Note: the PDK is modified. The flow below ran on ASAP7 with modified .lib files, in which the cells' delays, pin capacitances and power were randomly rescaled. The results are therefore not those of the original ASAP7. The other PDK files (.lef, .gds, wire RC) are unchanged.

===== src/rtl/pix_proc_sched.sv =====
// pix_proc_sched: frame scheduler for the colour-reduction pipeline.
// Streams bank-0 words through the pixel processor into bank 1 via a skid FIFO.
//
// Ports:
//   clk, reset        clock, synchronous active-high reset
//   start             one-cycle pulse, begins a frame pass
//   b0_rd_en/addr     bank-0 read strobe and address (registered)
//   proc_addr_in      b0_rd_addr delayed ZBT_LAT cycles, to the processor
//   proc_data/addr    processed word and its address from the processor
//   disp_req/addr     display claim on bank 1 (absolute priority)
//   b1_addr/we/wdata  bank-1 port (registered)
//   busy, done        frame in progress / one-cycle completion pulse
module pix_proc_sched #(
    parameter logic [18:0] NUM_WORDS  = 19'd153600,
    parameter int          ZBT_LAT    = 2,
    parameter int          PROC_LAT   = 1,
    parameter int          FIFO_DEPTH = 8
) (
    input  logic        clk,
    input  logic        reset,
    input  logic        start,
    output logic        b0_rd_en,
    output logic [18:0] b0_rd_addr,
    output logic [18:0] proc_addr_in,
    input  logic [35:0] proc_data,
    input  logic [18:0] proc_addr,
    input  logic        disp_req,
    input  logic [18:0] disp_addr,
    output logic [18:0] b1_addr,
    output logic        b1_we,
    output logic [35:0] b1_wdata,
    output logic        busy,
    output logic        done
);
    localparam int AW = $clog2(FIFO_DEPTH);
    localparam int VL = ZBT_LAT + PROC_LAT;
    localparam logic [19:0] DEPTH_W = 20'(FIFO_DEPTH);
    localparam logic [AW:0] DEPTH_C = (AW+1)'(FIFO_DEPTH);

    typedef enum logic [1:0] {
        S_IDLE,
        S_RUN,
        S_DRAIN,
        S_DONE
    } state_t;

    state_t r_state;
    state_t w_next;

    logic [18:0]   r_issue_cnt;
    logic [18:0]   r_inflight;
    logic          r_b0_rd_en;
    logic [18:0]   r_b0_rd_addr;
    logic [VL-1:0] r_vld;
    logic [18:0]   r_adly [ZBT_LAT];
    logic [54:0]   r_mem  [FIFO_DEPTH];
    logic [AW-1:0] r_wptr;
    logic [AW-1:0] r_rptr;
    logic [AW:0]   r_count;
    logic [18:0]   r_b1_addr;
    logic          r_b1_we;
    logic [35:0]   r_b1_wdata;

    logic          w_issue;
    logic          w_last;
    logic          w_ret;
    logic          w_push;
    logic          w_pop;
    logic          w_empty;
    logic          w_full;
    logic          w_drained;
    logic [19:0]   w_used;

    // Words returning or queued plus reads in flight: bounded by the
    // FIFO depth so a push always finds room.
    assign w_used    = {1'b0, r_inflight} + 20'(r_count);
    assign w_issue   = (r_state == S_RUN) && (w_used < DEPTH_W);
    assign w_last    = (r_issue_cnt == NUM_WORDS - 19'd1);
    assign w_ret     = r_vld[VL-1];
    assign w_empty   = (r_count == '0);
    assign w_full    = (r_count == DEPTH_C);
    assign w_push    = w_ret && !w_full;
    assign w_pop     = !disp_req && !w_empty;
    // The last popped word sits in the bank-1 register during the cycle
    // the FIFO first reads empty; that write completes this cycle, so
    // DONE follows directly.
    assign w_drained = (r_inflight == '0) && w_empty;

    // State register
    always_ff @(posedge clk) begin
        if (reset) begin
            r_state <= S_IDLE;
        end else begin
            r_state <= w_next;
        end
    end

    // Next-state logic
    always_comb begin
        w_next = r_state;
        unique case (r_state)
            S_IDLE:  if (start) w_next = S_RUN;
            S_RUN:   if (w_issue && w_last) w_next = S_DRAIN;
            S_DRAIN: if (w_drained) w_next = S_DONE;
            S_DONE:  w_next = S_IDLE;
            default: w_next = S_IDLE;
        endcase
    end

    // State-derived outputs
    always_comb begin
        busy = (r_state != S_IDLE);
        done = (r_state == S_DONE);
    end

    // Issue path and in-flight accounting
    always_ff @(posedge clk) begin
        if (reset) begin
            r_issue_cnt  <= '0;
            r_inflight   <= '0;
            r_b0_rd_en   <= 1'b0;
            r_b0_rd_addr <= '0;
        end else begin
            if (r_state == S_IDLE && start) begin
                r_issue_cnt <= '0;
            end else if (w_issue && !w_last) begin
                r_issue_cnt <= r_issue_cnt + 19'd1;
            end
            r_b0_rd_en <= w_issue;
            if (w_issue) begin
                r_b0_rd_addr <= r_issue_cnt;
            end
            unique case ({w_issue, w_ret})
                2'b10:   r_inflight <= r_inflight + 19'd1;
                2'b01:   r_inflight <= r_inflight - 19'd1;
                default: r_inflight <= r_inflight;
            endcase
        end
    end

    // Valid and address delay lines
    always_ff @(posedge clk) begin
        if (reset) begin
            r_vld <= '0;
            for (int i = 0; i < ZBT_LAT; i++) begin
                r_adly[i] <= '0;
            end
        end else begin
            r_vld     <= (r_vld << 1) | VL'(r_b0_rd_en);
            r_adly[0] <= r_b0_rd_addr;
            for (int i = 1; i < ZBT_LAT; i++) begin
                r_adly[i] <= r_adly[i-1];
            end
        end
    end

    // Skid FIFO storage
    always_ff @(posedge clk) begin
        if (w_push) begin
            r_mem[r_wptr] <= {proc_addr, proc_data};
        end
    end

    // Skid FIFO pointers
    always_ff @(posedge clk) begin
        if (reset) begin
            r_wptr  <= '0;
            r_rptr  <= '0;
            r_count <= '0;
        end else begin
            if (w_push) r_wptr <= r_wptr + 1'b1;
            if (w_pop)  r_rptr <= r_rptr + 1'b1;
            unique case ({w_push, w_pop})
                2'b10:   r_count <= r_count + 1'b1;
                2'b01:   r_count <= r_count - 1'b1;
                default: r_count <= r_count;
            endcase
        end
    end

    // Bank-1 arbitration, display first
    always_ff @(posedge clk) begin
        if (reset) begin
            r_b1_addr  <= '0;
            r_b1_we    <= 1'b0;
            r_b1_wdata <= '0;
        end else if (disp_req) begin
            r_b1_addr <= disp_addr;
            r_b1_we   <= 1'b0;
        end else if (!w_empty) begin
            r_b1_we                 <= 1'b1;
            {r_b1_addr, r_b1_wdata} <= r_mem[r_rptr];
        end else begin
            r_b1_we <= 1'b0;
        end
    end

    assign b0_rd_en     = r_b0_rd_en;
    assign b0_rd_addr   = r_b0_rd_addr;
    assign proc_addr_in = r_adly[ZBT_LAT-1];
    assign b1_addr      = r_b1_addr;
    assign b1_we        = r_b1_we;
    assign b1_wdata     = r_b1_wdata;

endmodule


===== config.mk =====
export PLATFORM = asap7
export DESIGN_NAME = pix_proc_sched
export DESIGN_NICKNAME = d
export VERILOG_FILES = /design/src/rtl/pix_proc_sched.sv
export SDC_FILE = /design/constraint.sdc
export NUM_CORES = 1
export LEC_CHECK = 0
export ABC_AREA = 1
export BUFFER_PORTS_ARGS = -buffer_cell BUFx2_ASAP7_75t_R
export CORE_ASPECT_RATIO = 1.2
export CORE_MARGIN = 1.2
export CORE_UTILIZATION = 40
export CORNER = TC
export CTS_BUF_LIST = BUFx16f_ASAP7_75t_R
export CTS_CLUSTER_DIAMETER = 50
export DETAILED_ROUTE_END_ITERATION = 6
export SYNTH_ARGS = -nofsm -noshare
export SYNTH_HDL_FRONTEND = slang
export SYNTH_SLANG_ARGS = --single-unit
export TC_NLDM_LIB_FILES = /design/modified/asap7sc7p5t_AO_RVT_TT_nldm_211120.lib /design/modified/asap7sc7p5t_INVBUF_RVT_TT_nldm_220122.lib /design/modified/asap7sc7p5t_OA_RVT_TT_nldm_211120.lib /design/modified/asap7sc7p5t_SIMPLE_RVT_TT_nldm_211120.lib /design/modified/asap7sc7p5t_SEQ_RVT_TT_nldm_220123.lib

===== constraint.sdc =====
# times in ps, capacitances in fF
create_clock -name clk -period 710 [get_ports clk]
set_input_delay 106.5 -clock clk [delete_from_list [all_inputs] [get_ports clk]]
set_output_delay 106.5 -clock clk [all_outputs]
set_load 3 [all_outputs]

===== asap7_excerpts/config.mk =====
# From asap7/config.mk (excerpt)
# A value set with ?= is a default, which the design's own settings replace.
export DONT_USE_CELLS          = *x1p*_ASAP7* *xp*_ASAP7*
export DONT_USE_CELLS          += SDF* ICG*
export IO_PLACER_H             ?= M4
export IO_PLACER_V             ?= M5
export PLACE_DENSITY ?= 0.60
export MIN_ROUTING_LAYER       ?= M2
export MIN_CLK_ROUTING_LAYER   ?= M4
export MAX_ROUTING_LAYER       ?= M7

===== asap7_excerpts/tech.lef =====
# From asap7/lef/asap7_tech_1x_201209.lef (excerpt)
LAYER M2
  TYPE ROUTING ;
  DIRECTION HORIZONTAL ;
  WIDTH 0.018 ;
  PITCH 0.045 0.036 ;
END M2
LAYER M3
  TYPE ROUTING ;
  DIRECTION VERTICAL ;
  PITCH 0.036 ;
  WIDTH 0.018 ;
END M3
LAYER M4
  TYPE ROUTING ;
  DIRECTION HORIZONTAL ;
  PITCH 0.048 ;
  WIDTH 0.024 ;
END M4
LAYER M5
  TYPE ROUTING ;
  DIRECTION VERTICAL ;
  PITCH 0.048 ;
  WIDTH 0.024 ;
END M5
LAYER M6
  TYPE ROUTING ;
  DIRECTION HORIZONTAL ;
  PITCH 0.064 ;
  WIDTH 0.032 ;
END M6
LAYER M7
  TYPE ROUTING ;
  DIRECTION VERTICAL ;
  PITCH 0.064 ;
  WIDTH 0.032 ;
  TYPE ROUTING ;
  DIRECTION VERTICAL ;
END M7
# From asap7/lef/asap7sc7p5t_28_R_1x_220121a.lef (excerpt)
SITE asap7sc7p5t
  CLASS CORE ;
  SIZE 0.054 BY 0.270 ;
END asap7sc7p5t

===== asap7_excerpts/setRC.tcl =====
# From asap7/setRC.tcl (excerpt)
# Resistance in kohm and capacitance in fF, per um of wire. Final timing uses extracted values instead.
set_layer_rc -layer M2 -resistance 4.62311E-02 -capacitance 1.84542E-01
set_layer_rc -layer M3 -resistance 3.63251E-02 -capacitance 1.53955E-01
set_layer_rc -layer M4 -resistance 2.03083E-02 -capacitance 1.89434E-01
set_layer_rc -layer M5 -resistance 1.93005E-02 -capacitance 1.71593E-01
set_layer_rc -layer M6 -resistance 1.18619E-02 -capacitance 1.76146E-01
set_layer_rc -layer M7 -resistance 1.25311E-02 -capacitance 1.47030E-01
set_wire_rc -signal -resistance 3.23151E-02 -capacitance 1.73323E-01
set_wire_rc -clock -resistance 5.13971E-02 -capacitance 1.44549E-01

===== asap7_excerpts/modified/cells.lib =====
/* Modified .lib (not the original ASAP7 values) */
/* An excerpt, not the whole library; the values are the modified ones that the flow read. Cells:
   for some kinds of gate, the type with the most total area after synthesis of run 1. It also
   covers part of the worst setup path after synthesis of run 1. Some of that path's arcs have their
   delay table, with only the index points near the path's slews and loads. Of an arc's conditions,
   only those that set its delay on the path are kept. Further tables are examples, with their first
   few index points only. All files have the units and conditions of the first. Everything else is
   left out. */
/* /design/modified/asap7sc7p5t_AO_RVT_TT_nldm_211120.lib (modified) */
library (asap7sc7p5t_AO_RVT_TT_nldm_211120) {
  delay_model : table_lookup;
  capacitive_load_unit (1,ff);
  leakage_power_unit : "1pW";
  time_unit : "1ps";
  voltage_unit : "1V";
  input_threshold_pct_fall : 50;
  input_threshold_pct_rise : 50;
  nom_voltage : 0.7;
  output_threshold_pct_fall : 50;
  output_threshold_pct_rise : 50;
  slew_lower_threshold_pct_fall : 10;
  slew_lower_threshold_pct_rise : 10;
  slew_upper_threshold_pct_fall : 90;
  slew_upper_threshold_pct_rise : 90;
  lu_table_template (delay_template_7x7_x1) {
    variable_1 : input_net_transition;
    variable_2 : total_output_net_capacitance;
  }
  power_lut_template (power_template_7x7_x1) {
    variable_1 : input_transition_time;
    variable_2 : total_output_net_capacitance;
  }
  cell (AO21x1_ASAP7_75t_R) {
    area : 0.08748;
    leakage_power () {
      value : 103.133;
    }
    pin (Y) {
      direction : output;
      function : "(A1 * A2) + (B)";
      timing () {
        related_pin : "A1";
        timing_sense : positive_unate;
        timing_type : combinational;
        cell_rise (delay_template_7x7_x1) {
          index_1 ("5, 10");
          index_2 ("0.72, 1.44, 2.88");
          values ( \
            "27.9353, 33.4183, 43.3814", \
            "29.7915, 35.2718, 45.2259" \
          );
        }
      }
      internal_power () {
        related_pin : "B";
        when : "(!A1 * !A2)";
        rise_power (power_template_7x7_x1) {
          index_1 ("5, 10");
          index_2 ("0.72, 1.44, 2.88");
          values ( \
            "0.0849005, 0.0883058, 0.0910938", \
            "0.0814061, 0.0846191, 0.0875095" \
          );
        }
      }
    }
    pin (A1) {
      direction : input;
      capacitance : 0.556025;
      rise_capacitance : 0.556025;
      fall_capacitance : 0.547479;
    }
    pin (A2) {
      direction : input;
      capacitance : 0.57002;
      rise_capacitance : 0.57002;
      fall_capacitance : 0.56961;
    }
    pin (B) {
      direction : input;
      capacitance : 0.570737;
      rise_capacitance : 0.56451;
      fall_capacitance : 0.570737;
    }
  }
}
/* /design/modified/asap7sc7p5t_INVBUF_RVT_TT_nldm_220122.lib (modified) */
library (asap7sc7p5t_INVBUF_RVT_TT_nldm_211120) {
  lu_table_template (delay_template_7x7_x1) {
    variable_1 : input_net_transition;
    variable_2 : total_output_net_capacitance;
  }
  cell (BUFx2_ASAP7_75t_R) {
    area : 0.0729;
    leakage_power () {
      value : 140.519;
    }
    pin (Y) {
      direction : output;
      function : "A";
    }
    pin (A) {
      direction : input;
      capacitance : 0.427423;
      rise_capacitance : 0.427423;
      fall_capacitance : 0.427384;
    }
  }
  cell (BUFx3_ASAP7_75t_R) {
    area : 0.08748;
    pin (Y) {
      direction : output;
      function : "A";
      timing () {
        related_pin : "A";
        timing_sense : positive_unate;
        timing_type : combinational;
        cell_rise (delay_template_7x7_x1) {
          index_1 ("10, 20");
          index_2 ("1.44, 2.88");
          values ( \
            "29.4258, 33.5453", \
            "35.0868, 39.1654" \
          );
        }
      }
    }
    pin (A) {
      direction : input;
      capacitance : 0.503672;
      rise_capacitance : 0.503672;
      fall_capacitance : 0.503653;
    }
  }
  cell (INVx1_ASAP7_75t_R) {
    area : 0.04374;
    leakage_power () {
      value : 48.6009;
    }
    pin (Y) {
      direction : output;
      function : "!A";
      timing () {
        related_pin : "A";
        timing_sense : negative_unate;
        timing_type : combinational;
        cell_rise (delay_template_7x7_x1) {
          index_1 ("10, 20");
          index_2 ("0.72, 1.44");
          values ( \
            "8.78635, 11.7321", \
            "11.7091, 15.4213" \
          );
        }
      }
    }
    pin (A) {
      direction : input;
      capacitance : 0.51454;
      rise_capacitance : 0.51454;
      fall_capacitance : 0.514307;
    }
  }
}
/* /design/modified/asap7sc7p5t_OA_RVT_TT_nldm_211120.lib (modified) */
library (asap7sc7p5t_OA_RVT_TT_nldm_211120) {
  lu_table_template (delay_template_7x7_x1) {
    variable_1 : input_net_transition;
    variable_2 : total_output_net_capacitance;
  }
  cell (OA21x2_ASAP7_75t_R) {
    area : 0.10206;
    leakage_power () {
      value : 128.032;
    }
    pin (Y) {
      direction : output;
      function : "(A1 * B) + (A2 * B)";
      timing () {
        related_pin : "A1";
        timing_sense : positive_unate;
        timing_type : combinational;
        cell_rise (delay_template_7x7_x1) {
          index_1 ("5, 10, 20");
          index_2 ("1.44, 2.88, 5.76");
          values ( \
            "27.9764, 32.8679, 41.3578", \
            "29.9936, 34.8818, 43.3612", \
            "34.3842, 39.1982, 47.6925" \
          );
        }
      }
    }
    pin (A1) {
      direction : input;
      capacitance : 0.499216;
      rise_capacitance : 0.49243;
      fall_capacitance : 0.499216;
    }
    pin (A2) {
      direction : input;
      capacitance : 0.526402;
      rise_capacitance : 0.525532;
      fall_capacitance : 0.526402;
    }
    pin (B) {
      direction : input;
      capacitance : 0.515389;
      rise_capacitance : 0.515389;
      fall_capacitance : 0.5086;
    }
  }
}
/* /design/modified/asap7sc7p5t_SIMPLE_RVT_TT_nldm_211120.lib (modified) */
library (asap7sc7p5t_SIMPLE_RVT_TT_nldm_211120) {
  lu_table_template (delay_template_7x7_x1) {
    variable_1 : input_net_transition;
    variable_2 : total_output_net_capacitance;
  }
  power_lut_template (power_template_7x7_x1) {
    variable_1 : input_transition_time;
    variable_2 : total_output_net_capacitance;
  }
  cell (AND3x1_ASAP7_75t_R) {
    area : 0.08748;
    leakage_power () {
      value : 61.4636;
    }
    pin (Y) {
      direction : output;
      function : "(A * B * C)";
      timing () {
        related_pin : "A";
        timing_sense : positive_unate;
        timing_type : combinational;
        cell_rise (delay_template_7x7_x1) {
          index_1 ("20, 40");
          index_2 ("1.44, 2.88");
          values ( \
            "27.6998, 33.7051", \
            "32.3354, 38.4168" \
          );
        }
      }
    }
    pin (A) {
      direction : input;
      capacitance : 0.418726;
      rise_capacitance : 0.418262;
      fall_capacitance : 0.418726;
    }
    pin (B) {
      direction : input;
      capacitance : 0.392641;
      rise_capacitance : 0.392641;
      fall_capacitance : 0.384182;
    }
    pin (C) {
      direction : input;
      capacitance : 0.392126;
      rise_capacitance : 0.392126;
      fall_capacitance : 0.382887;
    }
  }
  cell (FAx1_ASAP7_75t_R) {
    area : 0.20412;
    leakage_power () {
      value : 212.189;
    }
    pin (CON) {
      direction : output;
      function : "(!A * !B) + (!A * !CI) + (!B * !CI)";
    }
    pin (SN) {
      direction : output;
      function : "(A * B * !CI) + (A * !B * CI) + (!A * B * CI) + (!A * !B * !CI)";
    }
    pin (A) {
      direction : input;
      capacitance : 1.55292;
      rise_capacitance : 1.5498;
      fall_capacitance : 1.55292;
    }
    pin (B) {
      direction : input;
      capacitance : 1.6972;
      rise_capacitance : 1.69648;
      fall_capacitance : 1.6972;
    }
    pin (CI) {
      direction : input;
      capacitance : 1.27029;
      rise_capacitance : 1.26845;
      fall_capacitance : 1.27029;
    }
  }
  cell (MAJx2_ASAP7_75t_R) {
    area : 0.13122;
    pin (Y) {
      direction : output;
      function : "(A * B) + (A * C) + (B * C)";
      timing () {
        related_pin : "A";
        timing_sense : positive_unate;
        timing_type : combinational;
        when : "(!B * C)";
        cell_rise (delay_template_7x7_x1) {
          index_1 ("20, 40, 80");
          index_2 ("1.44, 2.88, 5.76, 11.52");
          values ( \
            "38.1453, 43.4159, 52.5962, 69.4198", \
            "46.1144, 51.4565, 60.6562, 77.4675", \
            "57.1608, 62.4465, 71.7431, 88.9232" \
          );
        }
      }
    }
    pin (A) {
      direction : input;
      capacitance : 0.507975;
      rise_capacitance : 0.507666;
      fall_capacitance : 0.507975;
    }
    pin (B) {
      direction : input;
      capacitance : 0.958553;
      rise_capacitance : 0.950955;
      fall_capacitance : 0.958553;
    }
    pin (C) {
      direction : input;
      capacitance : 0.815159;
      rise_capacitance : 0.815159;
      fall_capacitance : 0.814451;
    }
  }
  cell (NAND2x1_ASAP7_75t_R) {
    area : 0.08748;
    leakage_power () {
      value : 66.6019;
    }
    pin (Y) {
      direction : output;
      function : "(!A) + (!B)";
      timing () {
        related_pin : "B";
        timing_sense : negative_unate;
        timing_type : combinational;
        cell_fall (delay_template_7x7_x1) {
          index_1 ("10, 20, 40");
          index_2 ("0.72, 1.44, 2.88");
          values ( \
            "10.994, 13.8706, 19.4596", \
            "13.7913, 17.6969, 23.9567", \
            "17.42, 22.8139, 31.2756" \
          );
        }
      }
    }
    pin (A) {
      direction : input;
      capacitance : 0.960478;
      rise_capacitance : 0.960478;
      fall_capacitance : 0.925352;
    }
    pin (B) {
      direction : input;
      capacitance : 0.960621;
      rise_capacitance : 0.959178;
      fall_capacitance : 0.960621;
    }
  }
  cell (NOR2x1_ASAP7_75t_R) {
    area : 0.08748;
    leakage_power () {
      value : 50.0583;
    }
    pin (Y) {
      direction : output;
      function : "(!A * !B)";
      internal_power () {
        related_pin : "B";
        rise_power (power_template_7x7_x1) {
          index_1 ("5, 10, 20");
          index_2 ("0.72, 1.44");
          values ( \
            "0.184746, 0.188366", \
            "0.178889, 0.18446", \
            "0.174867, 0.177836" \
          );
        }
      }
    }
    pin (A) {
      direction : input;
      capacitance : 0.871183;
      rise_capacitance : 0.838456;
      fall_capacitance : 0.871183;
    }
    pin (B) {
      direction : input;
      capacitance : 0.884947;
      rise_capacitance : 0.884947;
      fall_capacitance : 0.882798;
    }
  }
  cell (NOR2x2_ASAP7_75t_R) {
    area : 0.1458;
    pin (Y) {
      direction : output;
      function : "(!A * !B)";
      timing () {
        related_pin : "A";
        timing_sense : negative_unate;
        timing_type : combinational;
        cell_fall (delay_template_7x7_x1) {
          index_1 ("20, 40");
          index_2 ("5.76, 11.52");
          values ( \
            "19.7768, 28.5663", \
            "26.0342, 35.1461" \
          );
        }
      }
    }
    pin (A) {
      direction : input;
      capacitance : 1.67979;
      rise_capacitance : 1.6205;
      fall_capacitance : 1.67979;
    }
    pin (B) {
      direction : input;
      capacitance : 1.78422;
      rise_capacitance : 1.78422;
      fall_capacitance : 1.77786;
    }
  }
  cell (OR3x1_ASAP7_75t_R) {
    area : 0.08748;
    leakage_power () {
      value : 103.726;
    }
    pin (Y) {
      direction : output;
      function : "(A) + (B) + (C)";
      timing () {
        related_pin : "A";
        timing_sense : positive_unate;
        timing_type : combinational;
        cell_rise (delay_template_7x7_x1) {
          index_1 ("5, 10");
          index_2 ("0.72, 1.44");
          values ( \
            "21.8197, 26.8386", \
            "24.5679, 29.5772" \
          );
        }
      }
    }
    pin (A) {
      direction : input;
      capacitance : 0.532358;
      rise_capacitance : 0.532358;
      fall_capacitance : 0.530471;
    }
    pin (B) {
      direction : input;
      capacitance : 0.497756;
      rise_capacitance : 0.487569;
      fall_capacitance : 0.497756;
    }
    pin (C) {
      direction : input;
      capacitance : 0.498013;
      rise_capacitance : 0.486876;
      fall_capacitance : 0.498013;
    }
  }
  cell (XOR2x2_ASAP7_75t_R) {
    area : 0.16038;
    leakage_power () {
      value : 131.612;
    }
    pin (Y) {
      direction : output;
      function : "(A * !B) + (!A * B)";
      timing () {
        related_pin : "A";
        timing_sense : positive_unate;
        timing_type : combinational;
        when : "!B";
        cell_rise (delay_template_7x7_x1) {
          index_1 ("5, 10");
          index_2 ("1.44, 2.88, 5.76");
          values ( \
            "28.6687, 33.5308, 41.8636", \
            "30.17, 35.0287, 43.3614" \
          );
        }
      }
    }
    pin (A) {
      direction : input;
      capacitance : 0.994504;
      rise_capacitance : 0.906279;
      fall_capacitance : 0.994504;
    }
    pin (B) {
      direction : input;
      capacitance : 1.04979;
      rise_capacitance : 1.04979;
      fall_capacitance : 1.04148;
    }
  }
}
/* /design/modified/asap7sc7p5t_SEQ_RVT_TT_nldm_220123.lib (modified) */
library (asap7sc7p5t_SEQ_RVT_TT_nldm_220123) {
  lu_table_template (delay_template_7x7) {
    variable_1 : input_net_transition;
    variable_2 : total_output_net_capacitance;
  }
  power_lut_template (passive_power_template_7x1) {
    variable_1 : input_transition_time;
  }
  cell (DFFHQNx1_ASAP7_75t_R) {
    area : 0.2916;
    leakage_power () {
      value : 140.14;
    }
    pin (QN) {
      direction : output;
      function : "IQN";
      timing () {
        related_pin : "CLK";
        timing_sense : non_unate;
        timing_type : rising_edge;
        cell_fall (delay_template_7x7) {
          index_1 ("5, 10");
          index_2 ("1.44, 2.88, 5.76");
          values ( \
            "67.3367, 78.3967, 94.9237", \
            "69.6474, 80.7085, 97.236" \
          );
        }
      }
    }
    pin (CLK) {
      direction : input;
      capacitance : 0.408273;
      rise_capacitance : 0.408042;
      fall_capacitance : 0.408273;
      internal_power () {
        when : "(!D * !QN)";
        fall_power (passive_power_template_7x1) {
          index_1 ("5, 10");
          values ( \
            "0.52793, 0.524773" \
          );
        }
      }
    }
    pin (D) {
      direction : input;
      capacitance : 0.480587;
      rise_capacitance : 0.480587;
      fall_capacitance : 0.477907;
    }
    ff (IQN,IQNN) {
      clocked_on : "CLK";
      next_state : "!D";
    }
  }
}

The following results are with the modified .lib, not the original.
* Use of the excerpt's cells after synthesis of run 1 *
instances and area
  cell type         number  total area (um^2)
  DFFHQNx1          610     177.876
  AO21x1            886     77.507
  NOR2x1            651     56.949
  BUFx2             304     22.162
  OA21x2            140     14.288
  AND3x1            134     11.722
  INVx1             225     9.842
  XOR2x2            15      2.406
  NAND2x1           17      1.487
  NOR2x2            8       1.166
  BUFx3             11      0.962
  FAx1              3       0.612
  OR3x1             7       0.612
  MAJx2             1       0.131
  other types (20)  234     28.081
  total             3,246   405.805

* Worst setup path after synthesis of run 1, arc by arc *
OpenSTA, ideal clock, no wires.

start of the path
  kind = register to register
  launch clock arrival = 0.0 ps

arc by arc
  cell type         arc        edge in and out  input transition (ps)  load capacitance (fF)  cell delay (ps)
  DFFHQNx1          CLK -> QN  rise -> fall     0.0                    4.25                   84.0
  NOR2x1            A -> Y     fall -> rise     58.0                   3.25                   29.9
  MAJx2             A -> Y     rise -> rise     37.6                   4.69                   56.3
  NOR2x2            A -> Y     rise -> fall     38.1                   5.83                   25.5
  NOR2x2            B -> Y     fall -> rise     28.3                   4.14                   19.3
  AND3x1            A -> Y     rise -> rise     24.9                   1.77                   30.2
  NOR2x1            B -> Y     rise -> fall     20.8                   1.77                   15.0
  NOR2x1            B -> Y     fall -> rise     25.4                   0.96                   13.5
  NAND2x1           B -> Y     rise -> fall     16.2                   0.87                   13.5
  NOR2x1            A -> Y     fall -> rise     15.2                   1.51                   14.6
  AND2x4            A -> Y     rise -> rise     17.5                   1.87                   19.3
  BUFx12f           A -> Y     rise -> rise     8.9                    7.49                   29.8
  [... 3 more ...]  -          -                -                      -                      -
  FAx1              CI -> CON  fall -> rise     21.9                   1.56                   43.4
  INVx1             A -> Y     rise -> fall     68.8                   0.38                   13.6
  AND3x1            C -> Y     fall -> fall     16.3                   1.26                   19.7
  AND2x2            B -> Y     fall -> fall     11.0                   0.88                   18.5
  NOR2x1            B -> Y     fall -> rise     7.6                    1.79                   12.4
  NOR2x1            B -> Y     rise -> fall     18.8                   0.88                   11.2
  NOR2x1            B -> Y     fall -> rise     12.9                   2.73                   17.4
  AND2x4            B -> Y     rise -> rise     26.3                   1.84                   22.0
  NOR2x1            B -> Y     rise -> fall     9.1                    0.51                   7.5
  INVx1             A -> Y     fall -> rise     14.4                   0.39                   8.6
  AND3x1            B -> Y     rise -> rise     8.6                    0.50                   21.1
  BUFx3             A -> Y     rise -> rise     10.8                   0.48                   27.1

end of the path
  data arrival time = 687.3 ps
  data required time = 683.2 ps
  slack = -4.1 ps

The following results are with the modified .lib, not the original.
==> reports/metrics.csv, run 1 <==
metric;value;unit
slew_viol_final;0;
clk_latency;141;ps
worstMarginPinSlew;240;ps
wl;8500;um
hpwlAfterDp;5290;um
end_kind;register;
cts.sinks;610;
status;completed;
final_cells;3538;
cts_setup_buffers;0;
yosysTopAreaCellShare;0.438;
yosys_warnings;1;
rsz0062_at_grt;false;
yosysMostFrequentCell;AO21x1;
slew_headroom;0.251;
synth-main-ff-cell;DFFHQNx1;
place_congestion;0.556;
timing.fmax;1480;MHz
critPathSlowestCell;DFFHQNx1;
crit_arrival;793;ps
synth_area_per_cell;0.125;um^2
num_vias;25600;
place_ws;39.9;ps
area_delta_synth_final;4.77;%
drc_errors;0;
crit_required;829;ps
port_buffers;174;
ys_async_sr_fraction;0;
postRouteAntennaNets;0;
cts_max_path_buffers;3;
yosysSeqAreaShare;0.438;
fin_util;0.424;
cts-hold-fix-buffers;0;
finalCritPeriodShare;0.950;
path_clk_slew;26;ps
drv.max_cap_violation_count;0;
grt_pass1_vias;23300;
nNetsFinal;3273;
worst-path-buf-inv;2;
synth.top_cells.by_count;AO21x1 (886), NOR2x1 (651), DFFHQNx1 (610);
first_pass_iters;5;
critPathMaxFanout;12;
grt_overflow;0;
hold_path_class;input port to register;
ios;175;
final-setup-viol-count;0;
power.leakage;304;nW
critPathLaunchType;register;
synth.ff_latch_count;610;
numCtsBuffers;38;
crit_top_cell;NOR2x1;
yosys.cell_types.count;34;
post_drt_wl_per_cell;2.40;um
synth_area_leaders;DFFHQNx1 (44%), AO21x1 (19%), NOR2x1 (14%), BUFx2 (5.5%), OA21x2 (3.5%);
dieWidth;31.5;um
yosysTopAreaCell;DFFHQNx1;
via_per_inst;7.24;
core-area;0.00100;mm^2
min_period;674;ps
die_h;37.3;um
cts-root-buf;BUFx16f;
yosys.area_share.simple;0.210;
drive_gt1_frac;0.181;
cts_resized;0;
final_hold_viol_count;0;
dr.first_iter.drc_count;577;
dp.cells;3473;
rows;128;
num_antenna_cells;0;
critical_path.top_delay_family;simple AND/OR/NAND/NOR gates;
grt_use_total;0.0854;
grt_pass1_wl;12900;um
synth_compound_area_frac;0.258;
syn_nets;3327;
grt_max_degree;82;
synthAdderAreaFrac;0.00183;
synth_area;406;um^2
htreeDepth;2;
die_area;0.00117;mm^2
ir_drop;2.43;mV
yosys.area_share.xor_xnor;0.00636;
power_density;7420;mW/mm^2
fin_ws;35.7;ps
cts_tree;done;
synth_cells;3246;
fin_worst_skew;14.4;ps
synth_comb_area_leader;compound AO/OA/AOI/OAI gates;
crit_path_max_incr_delay;92;ps
start_util;0.405;
critical_path_class;register to register;
kinds of logic after synthesis:
kind of cell             after synthesis
flip-flops                           610
buffers and inverters                551
AND/OR/NAND/NOR                      935
adder cells (fa/ha/maj)                4
AO/OA/AOI/OAI                       1130
XOR/XNOR                              16
where the power goes:
group | total, mW | leakage, nW | internal [mW] | switching (mW)
logic | 1.11 | 199 | 0.562 | 0.546
clock network | 0.826 | 22.4 | 0.490 | 0.336
registers | 1.22 | 82.3 | 1.15 | 0.0688
total | 3.15 | 304 | 2.20 | 0.951
worst min-delay path, cell delays in order:
cell and delay, ps:
BUFx2 26, INVx1 13, AOI21x1 18, AND3x1 16
worst paths after layout:
path / from / to / slack, ps / cells after the start
worst min-delay path: start / r_state[0] / 22 / 4
worst max-delay path: r_inflight[2] / r_inflight[17] / 36 / 25
worst max register to register: r_inflight[2] / r_inflight[17] / 36 / 25
worst min register to register: r_adly[0][2] / r_adly[0][21] / 48 / 1
cell type report:
| class | count | area (um^2) |
|---|---|---|
| clock buffer | 38 | 12.2 |
| clock inverter | 27 | 3.24 |
| fill | 5134 | 577 |
| inverter | 229 | 10.2 |
| multi-input combinational | 2085 | 193 |
| sequential | 610 | 178 |
| tap | 321 | 9.36 |
| timing repair buffer | 228 | 18.8 |
through the flow:
stage          power (mW)  area (um^2)  hold WS [ps]  setup TNS, ps
6_report             3.15          425          22.2              0
5_1_grt              3.26          425          15.5              0
4_1_cts              3.17          425          8.29              0
3_5_place_dp         2.38          410          60.4              0
3_3_place_gp         2.38          410          60.1              0
2_1_floorplan        2.20          406          60.1          -4.07
per-layer routing:
layer,up-vias,GRT usage,wire [um]
M7,-,0,0
M6,0,0,0
M5,0,0.0171,220
M4,136,0.0226,636
M3,862,0.171,3960
M2,14100,0.205,3680
M1,10500,-,-
registers in the layout, summed over array words and instances (netlist names), named ones only:
register	count
b0_rd_addr	19
b0_rd_en	1
b1_addr	19
b1_wdata	36
b1_we	1
r_adly	38
r_count	4
r_inflight	19
r_issue_cnt	19
r_mem	440
r_rptr	3
r_state	2
r_vld	3
r_wptr	3
layout by cell type (no fill, tap or decap), types with 8 or more instances in the layout:
master    count
AND2x2       65
AND3x1      134
AO21x1      886
AOI21x1      37
BUFx16f      38
BUFx2       173
BUFx3        30
BUFx6f       24
DFFHQNx1    607
INVx1       224
INVx2        16
NAND2x1      17
NOR2x1      651
NOR2x2        8
NOR3x1       27
OA211x2      23
OA21x2      140
OA22x2       20
OAI21x1      17
XOR2x2       15
No activity file was read; power rests on OpenSTA's default activity.
==> run 2: changes to the inputs <==
CELL_PAD_IN_SITES_DETAIL_PLACEMENT = 0   (was unset)
CELL_PAD_IN_SITES_GLOBAL_PLACEMENT = 2   (was unset)
CORE_UTILIZATION = 37   (was 40)
PLACE_DENSITY_LB_ADDON = 0.1   (was unset)
The following results are with the modified .lib, not the original.
==> reports/metrics.csv, run 2 (synthesized netlist as in run 1, its figures left out) <==
metric;value;unit;change
die_h;38.7;um;+3.7%
critical_path_class;register to register;;
min_period;671;ps;-3.44 ps
power.leakage;308;nW;+1.3%
critPathSlowestCell;DFFHQNx1;;
final.setup.tns;0;ps;unchanged
place_ws;17.6;ps;-22.3 ps
crit_required;829;ps;about the same
status;completed;;
rsz0062_at_grt;false;;
grt_pass1_vias;23900;;+2.8%
die_area;0.00126;mm^2;+7.5%
ir_drop;2.54;mV;+4.4%
grt_overflow;0;;unchanged
num_vias;26100;;+1.8%
grt_use_total;0.0848;;-0.000629
cts_tree;done;;
htreeDepth;2;;unchanged
wl_m3;4450;um;+12%
power_density;7420;mW/mm^2;about the same
drv.max_cap_violation_count;0;;unchanged
slew_viol_final;0;;unchanged
worstMarginPinSlew;242;ps;+2.60 ps
final_cell_mix;AO21x1 (886), NOR2x1 (652), DFFHQNx1 (607);;
grt_max_degree;84;;+2.4%
port_buffers;174;;unchanged
via_per_inst;7.31;;+0.96%
postRouteAntennaNets;0;;unchanged
ios;175;;unchanged
critPathLaunchType;register;;
rows;133;;+3.9%
placed_cell_area;410;um^2;+0.11%
largest_reg_flops;440;;unchanged
timing.fmax;1490;MHz;+0.51%
cts_max_path_buffers;3;;unchanged
place_congestion;0.556;;about the same
crit_arrival;790;ps;-3 ps
final-setup-viol-count;0;;unchanged
final_cells;3568;;+0.85%
core-area;0.00108;mm^2;+8.2%
wl;9210;um;+8.3%
end_kind;register;;
fin_util;0.393;;-0.0310
finalCritPeriodShare;0.945;;-0.00485
power.total;3.16;mW;+0.28%
final_cell_area;426;um^2;+0.26%
largest_register;r_mem;;
slew_headroom;0.243;;-0.00814
dieWidth;32.6;um;+3.7%
cts-root-buf;BUFx16f;;
num_antenna_cells;0;;unchanged
dr.first_iter.drc_count;529;;-8.3%
drive_gt1_frac;0.184;;+0.00270
grt_pass1_wl;13700;um;+5.6%
area_delta_synth_final;5.04;%;
hpwlAfterDp;5620;um;+6.1%
m4_length;545;um;-14%
first_pass_iters;4;;-1
post_drt_wl_per_cell;2.58;um;+7.4%
critPathMaxFanout;9;;-3
dp.cells;3486;;+0.37%
crit_path_max_incr_delay;90;ps;-2 ps
nNetsFinal;3291;;+0.55%
final_common_cell;AO21x1;;
nFillCells;5247;;+2.2%
holdWs;24.0;ps;+1.83 ps
numCtsBuffers;39;;+2.6%
wl_m2;3970;um;+7.9%
path_clk_slew;24;ps;-2 ps
crit_top_cell;NOR2x1;;
final_hold_viol_count;0;;unchanged
fin_ws;39.1;ps;+3.44 ps
cts.sinks;610;;unchanged
fin_worst_skew;12.4;ps;-2.05 ps
drc_errors;0;;unchanged
hold_path_class;input port to register;;
clk_latency;138;ps;-3 ps
start_util;0.374;;-0.0306
## run 2: what timing repair did
action                                  CTS  global route
hold buffers                              1             0
endpoints found under the setup margin    0             4
resized for setup                         0             5
setup buffers                             0            13
hold endpoints to repair                  3             0
## run 2: worst paths after layout
path / cells past startpoint / slack (ps) / startpoint / to
setup / recovery: 25 / 39 / r_inflight[2] / r_inflight[17]
hold / removal: 4 / 24 / start / r_state[0]
setup reg to reg: 25 / 39 / r_inflight[2] / r_inflight[17]
hold reg to reg: 1 / 56 / r_adly[0][9] / r_adly[0][28]
## run 2: area by class of cell
class | instances | area (um^2) | area share
multi-input combinational | 2086 | 193 | 0.454
sequential | 610 | 178 | 0.417
inverter | 229 | 10.2 | 0.0239
clock inverter | 27 | 1.84 | 0.00431
tap | 333 | 9.71 | 0.0228
timing repair buffer | 244 | 20.6 | 0.0483
clock buffer | 39 | 12.5 | 0.0293
## run 2: power by group
| part | total (mW) | internal (mW) | switching [mW] |
|---|---|---|---|
| clock network | 0.823 | 0.495 | 0.328 |
| registers | 1.22 | 1.15 | 0.0668 |
| logic | 1.12 | 0.567 | 0.555 |
## run 2: metal layers
layer / vias to the layer above / GRT usage / share of wire
M7: - / 0 / 0
M4: 164 / 0.0170 / 0.059
M6: 0 / 0 / 0.00076
M5: 2 / 0.0162 / 0.026
M2: 14500 / 0.202 / 0.43
M1: 10500 / - / -
M3: 918 / 0.176 / 0.48
## run 2: critical path: cells and delay by family, from the launching register on
family	cells	cell delay [ps]
buf+inv	1	55
flops	1	90
fa+ha+maj	1	59
simple gates	23	441
==> run 3: changes to the inputs <==
PLACE_DENSITY_LB_ADDON = 0.3   (was 0.1)
The following results are with the modified .lib, not the original.
==> reports/metrics.csv, run 3 (synthesized netlist as in run 1, its figures left out) <==
metric;value;unit;change
status;completed;;
grt_max_degree;97;;+15%
critPathMaxFanout;20;;+11
wl_m2;3780;um;-4.8%
m4_length;606;um;+11%
grt_pass1_wl;13500;um;-1.2%
slew_viol_final;0;;unchanged
power.total;3.18;mW;+0.64%
hold_path_class;input port to register;;
final_cell_mix;AO21x1 (886), NOR2x1 (651), DFFHQNx1 (607);;
postRouteAntennaNets;0;;unchanged
min_period;679;ps;+8.43 ps
r2r_cells;23;;-8.0%
clk_latency;141;ps;+3 ps
core-area;0.00108;mm^2;unchanged
min_to;r_state[0];;
hold_depth;4;;unchanged
die_h;38.7;um;unchanged
slew_headroom;0.220;;-0.0233
fin_worst_skew;13.6;ps;+1.17 ps
largest_register;r_mem;;
place_ws;23.5;ps;+5.88 ps
hold_path.startpoint;start;;
htreeDepth;2;;unchanged
reg2reg_to;r_inflight[17];;
end_kind;register;;
via_per_inst;7.33;;+0.20%
wl;8970;um;-2.6%
area_delta_synth_final;5.18;%;
cts_tree;done;;
finalCritPeriodShare;0.957;;+0.0119
worstMarginPinSlew;250;ps;+7.46 ps
critPathLaunchType;register;;
dr.first_iter.drc_count;476;;-10%
start_util;0.374;;unchanged
timing.fmax;1470;MHz;-1.2%
final_common_cell;AO21x1;;
final-setup-viol-count;0;;unchanged
first_pass_iters;4;;unchanged
numCtsBuffers;39;;unchanged
r2r_start;r_inflight[2];;
drc_errors;0;;unchanged
crit_arrival;798;ps;+8 ps
cts-root-buf;BUFx16f;;
power_density;7460;mW/mm^2;+0.50%
drive_gt1_frac;0.183;;-0.00115
num_antenna_cells;0;;unchanged
cts.sinks;610;;unchanged
critical_path_class;register to register;;
place_congestion;0.543;;-2.2%
largest_reg_flops;440;;unchanged
nNetsFinal;3281;;-0.30%
grt_overflow;0;;unchanged
fin_ws;30.7;ps;-8.43 ps
die_area;0.00126;mm^2;unchanged
drv.max_cap_violation_count;0;;unchanged
wl_m3;4340;um;-2.3%
crit_required;829;ps;about the same
hpwlAfterDp;5520;um;-1.7%
grt_pass1_vias;24300;;+1.6%
final_hold_viol_count;0;;unchanged
cts_max_path_buffers;3;;unchanged
rows;133;;unchanged
path_clk_slew;25;ps;about the same
ir_drop;2.29;mV;-9.9%
dieWidth;32.6;um;unchanged
num_vias;26100;;+0.0038%
grt_use_total;0.0831;;-0.00163
r2r_slack;31;ps;-8 ps
power.leakage;309;nW;+0.30%
port_buffers;174;;unchanged
ios;175;;unchanged
post_drt_wl_per_cell;2.52;um;-2.4%
==> run 3: changes by cell type in the layout (fill, tap and decap cells not counted), sizes merged <==
cell / previous run / this run
BUF: 283 / 275
CKINVDC: 1 / 2
INV: 255 / 256
NOR2: 660 / 659
==> run 3: metal layers <==
layer,vias to the layer above,part of all wire,track usage
M1,10500,-,-
M2,14400,0.42,0.194
M3,989,0.48,0.175
M4,152,0.068,0.0177
M5,0,0.027,0.0163
M6,0,0,0
M7,-,0,0
==> run 3: timing repair <==
| action | CTS | global route |
|---|---|---|
| hold buffers | 1 | 0 |
| setup buffers | 0 | 3 |
| hold endpoints to repair | 2 | 0 |
| endpoints found under the setup margin | 0 | 1 |
| resized for setup | 0 | 2 |
==> run 3: area by class of cell <==
cell class,count,area (um^2)
Fill cell,5212,657
Multi-Input combinational cell,2085,193
Sequential cell,610,178
Timing Repair Buffer,235,20.3
Clock buffer,40,12.8
Inverter,229,10.2
Tap cell,333,9.71
Clock inverter,29,2.51
==> run 3: stage by stage <==
step / setup TNS [ps] / hold WS, ps / std cells / instance area [um^2] / util
global placement: 0 / 60.2 / 3488 / 411 / 0.379
CTS: 0 / 3.74 / 3558 / 426 / 0.393
floorplan: -4.07 / 60.1 / 3246 / 406 / -
detailed placement: 0 / 60.4 / 3488 / 411 / 0.379
global route: -0.727 / 7.10 / 3561 / 427 / 0.394
finish: 0 / 15.9 / 3561 / 427 / 0.394
==> run 3: worst max path at each step <==
| stage | startpoint | to | slack [ps] |
|---|---|---|---|
| 2_1_floorplan | r_count[2] | r_inflight[10] | -4 |
| 3_3_place_gp | r_inflight[2] | r_inflight[17] | 32 |
| 3_5_place_dp | r_inflight[2] | r_inflight[17] | 23 |
| 4_1_cts | r_inflight[2] | r_inflight[17] | 20 |
| 5_1_grt | r_inflight[2] | r_inflight[17] | -0.7 |
| 6_report | r_inflight[2] | r_inflight[17] | 31 |
==> run 3: power breakdown <==
group | total, mW | leakage [nW] | switching, mW | internal [mW]
clock network | 0.847 | 23.2 | 0.335 | 0.512
logic | 1.12 | 203 | 0.552 | 0.566
registers | 1.22 | 82.3 | 0.0669 | 1.15
total | 3.18 | 309 | 0.954 | 2.23
==> run 3: critical path, cell delays in order (launching register included) <==
cell	delay [ps]
DFFHQNx1	85
NOR2x1	31
MAJx2	59
NOR2x2	27
NOR2x2	22
AND3x1	33
NOR2x1	16
NOR2x1	15
NAND2x1	14
NOR2x1	16
AND2x4	27
NOR2x2	41
BUFx6f	65
XOR2x2	50
AND2x2	24
AND2x2	23
NAND2x1	13
NOR2x1	17
NOR2x1	13
NOR2x1	12
NOR2x1	10
NOR2x1	11
NOR2x1	15
NOR2x2	9
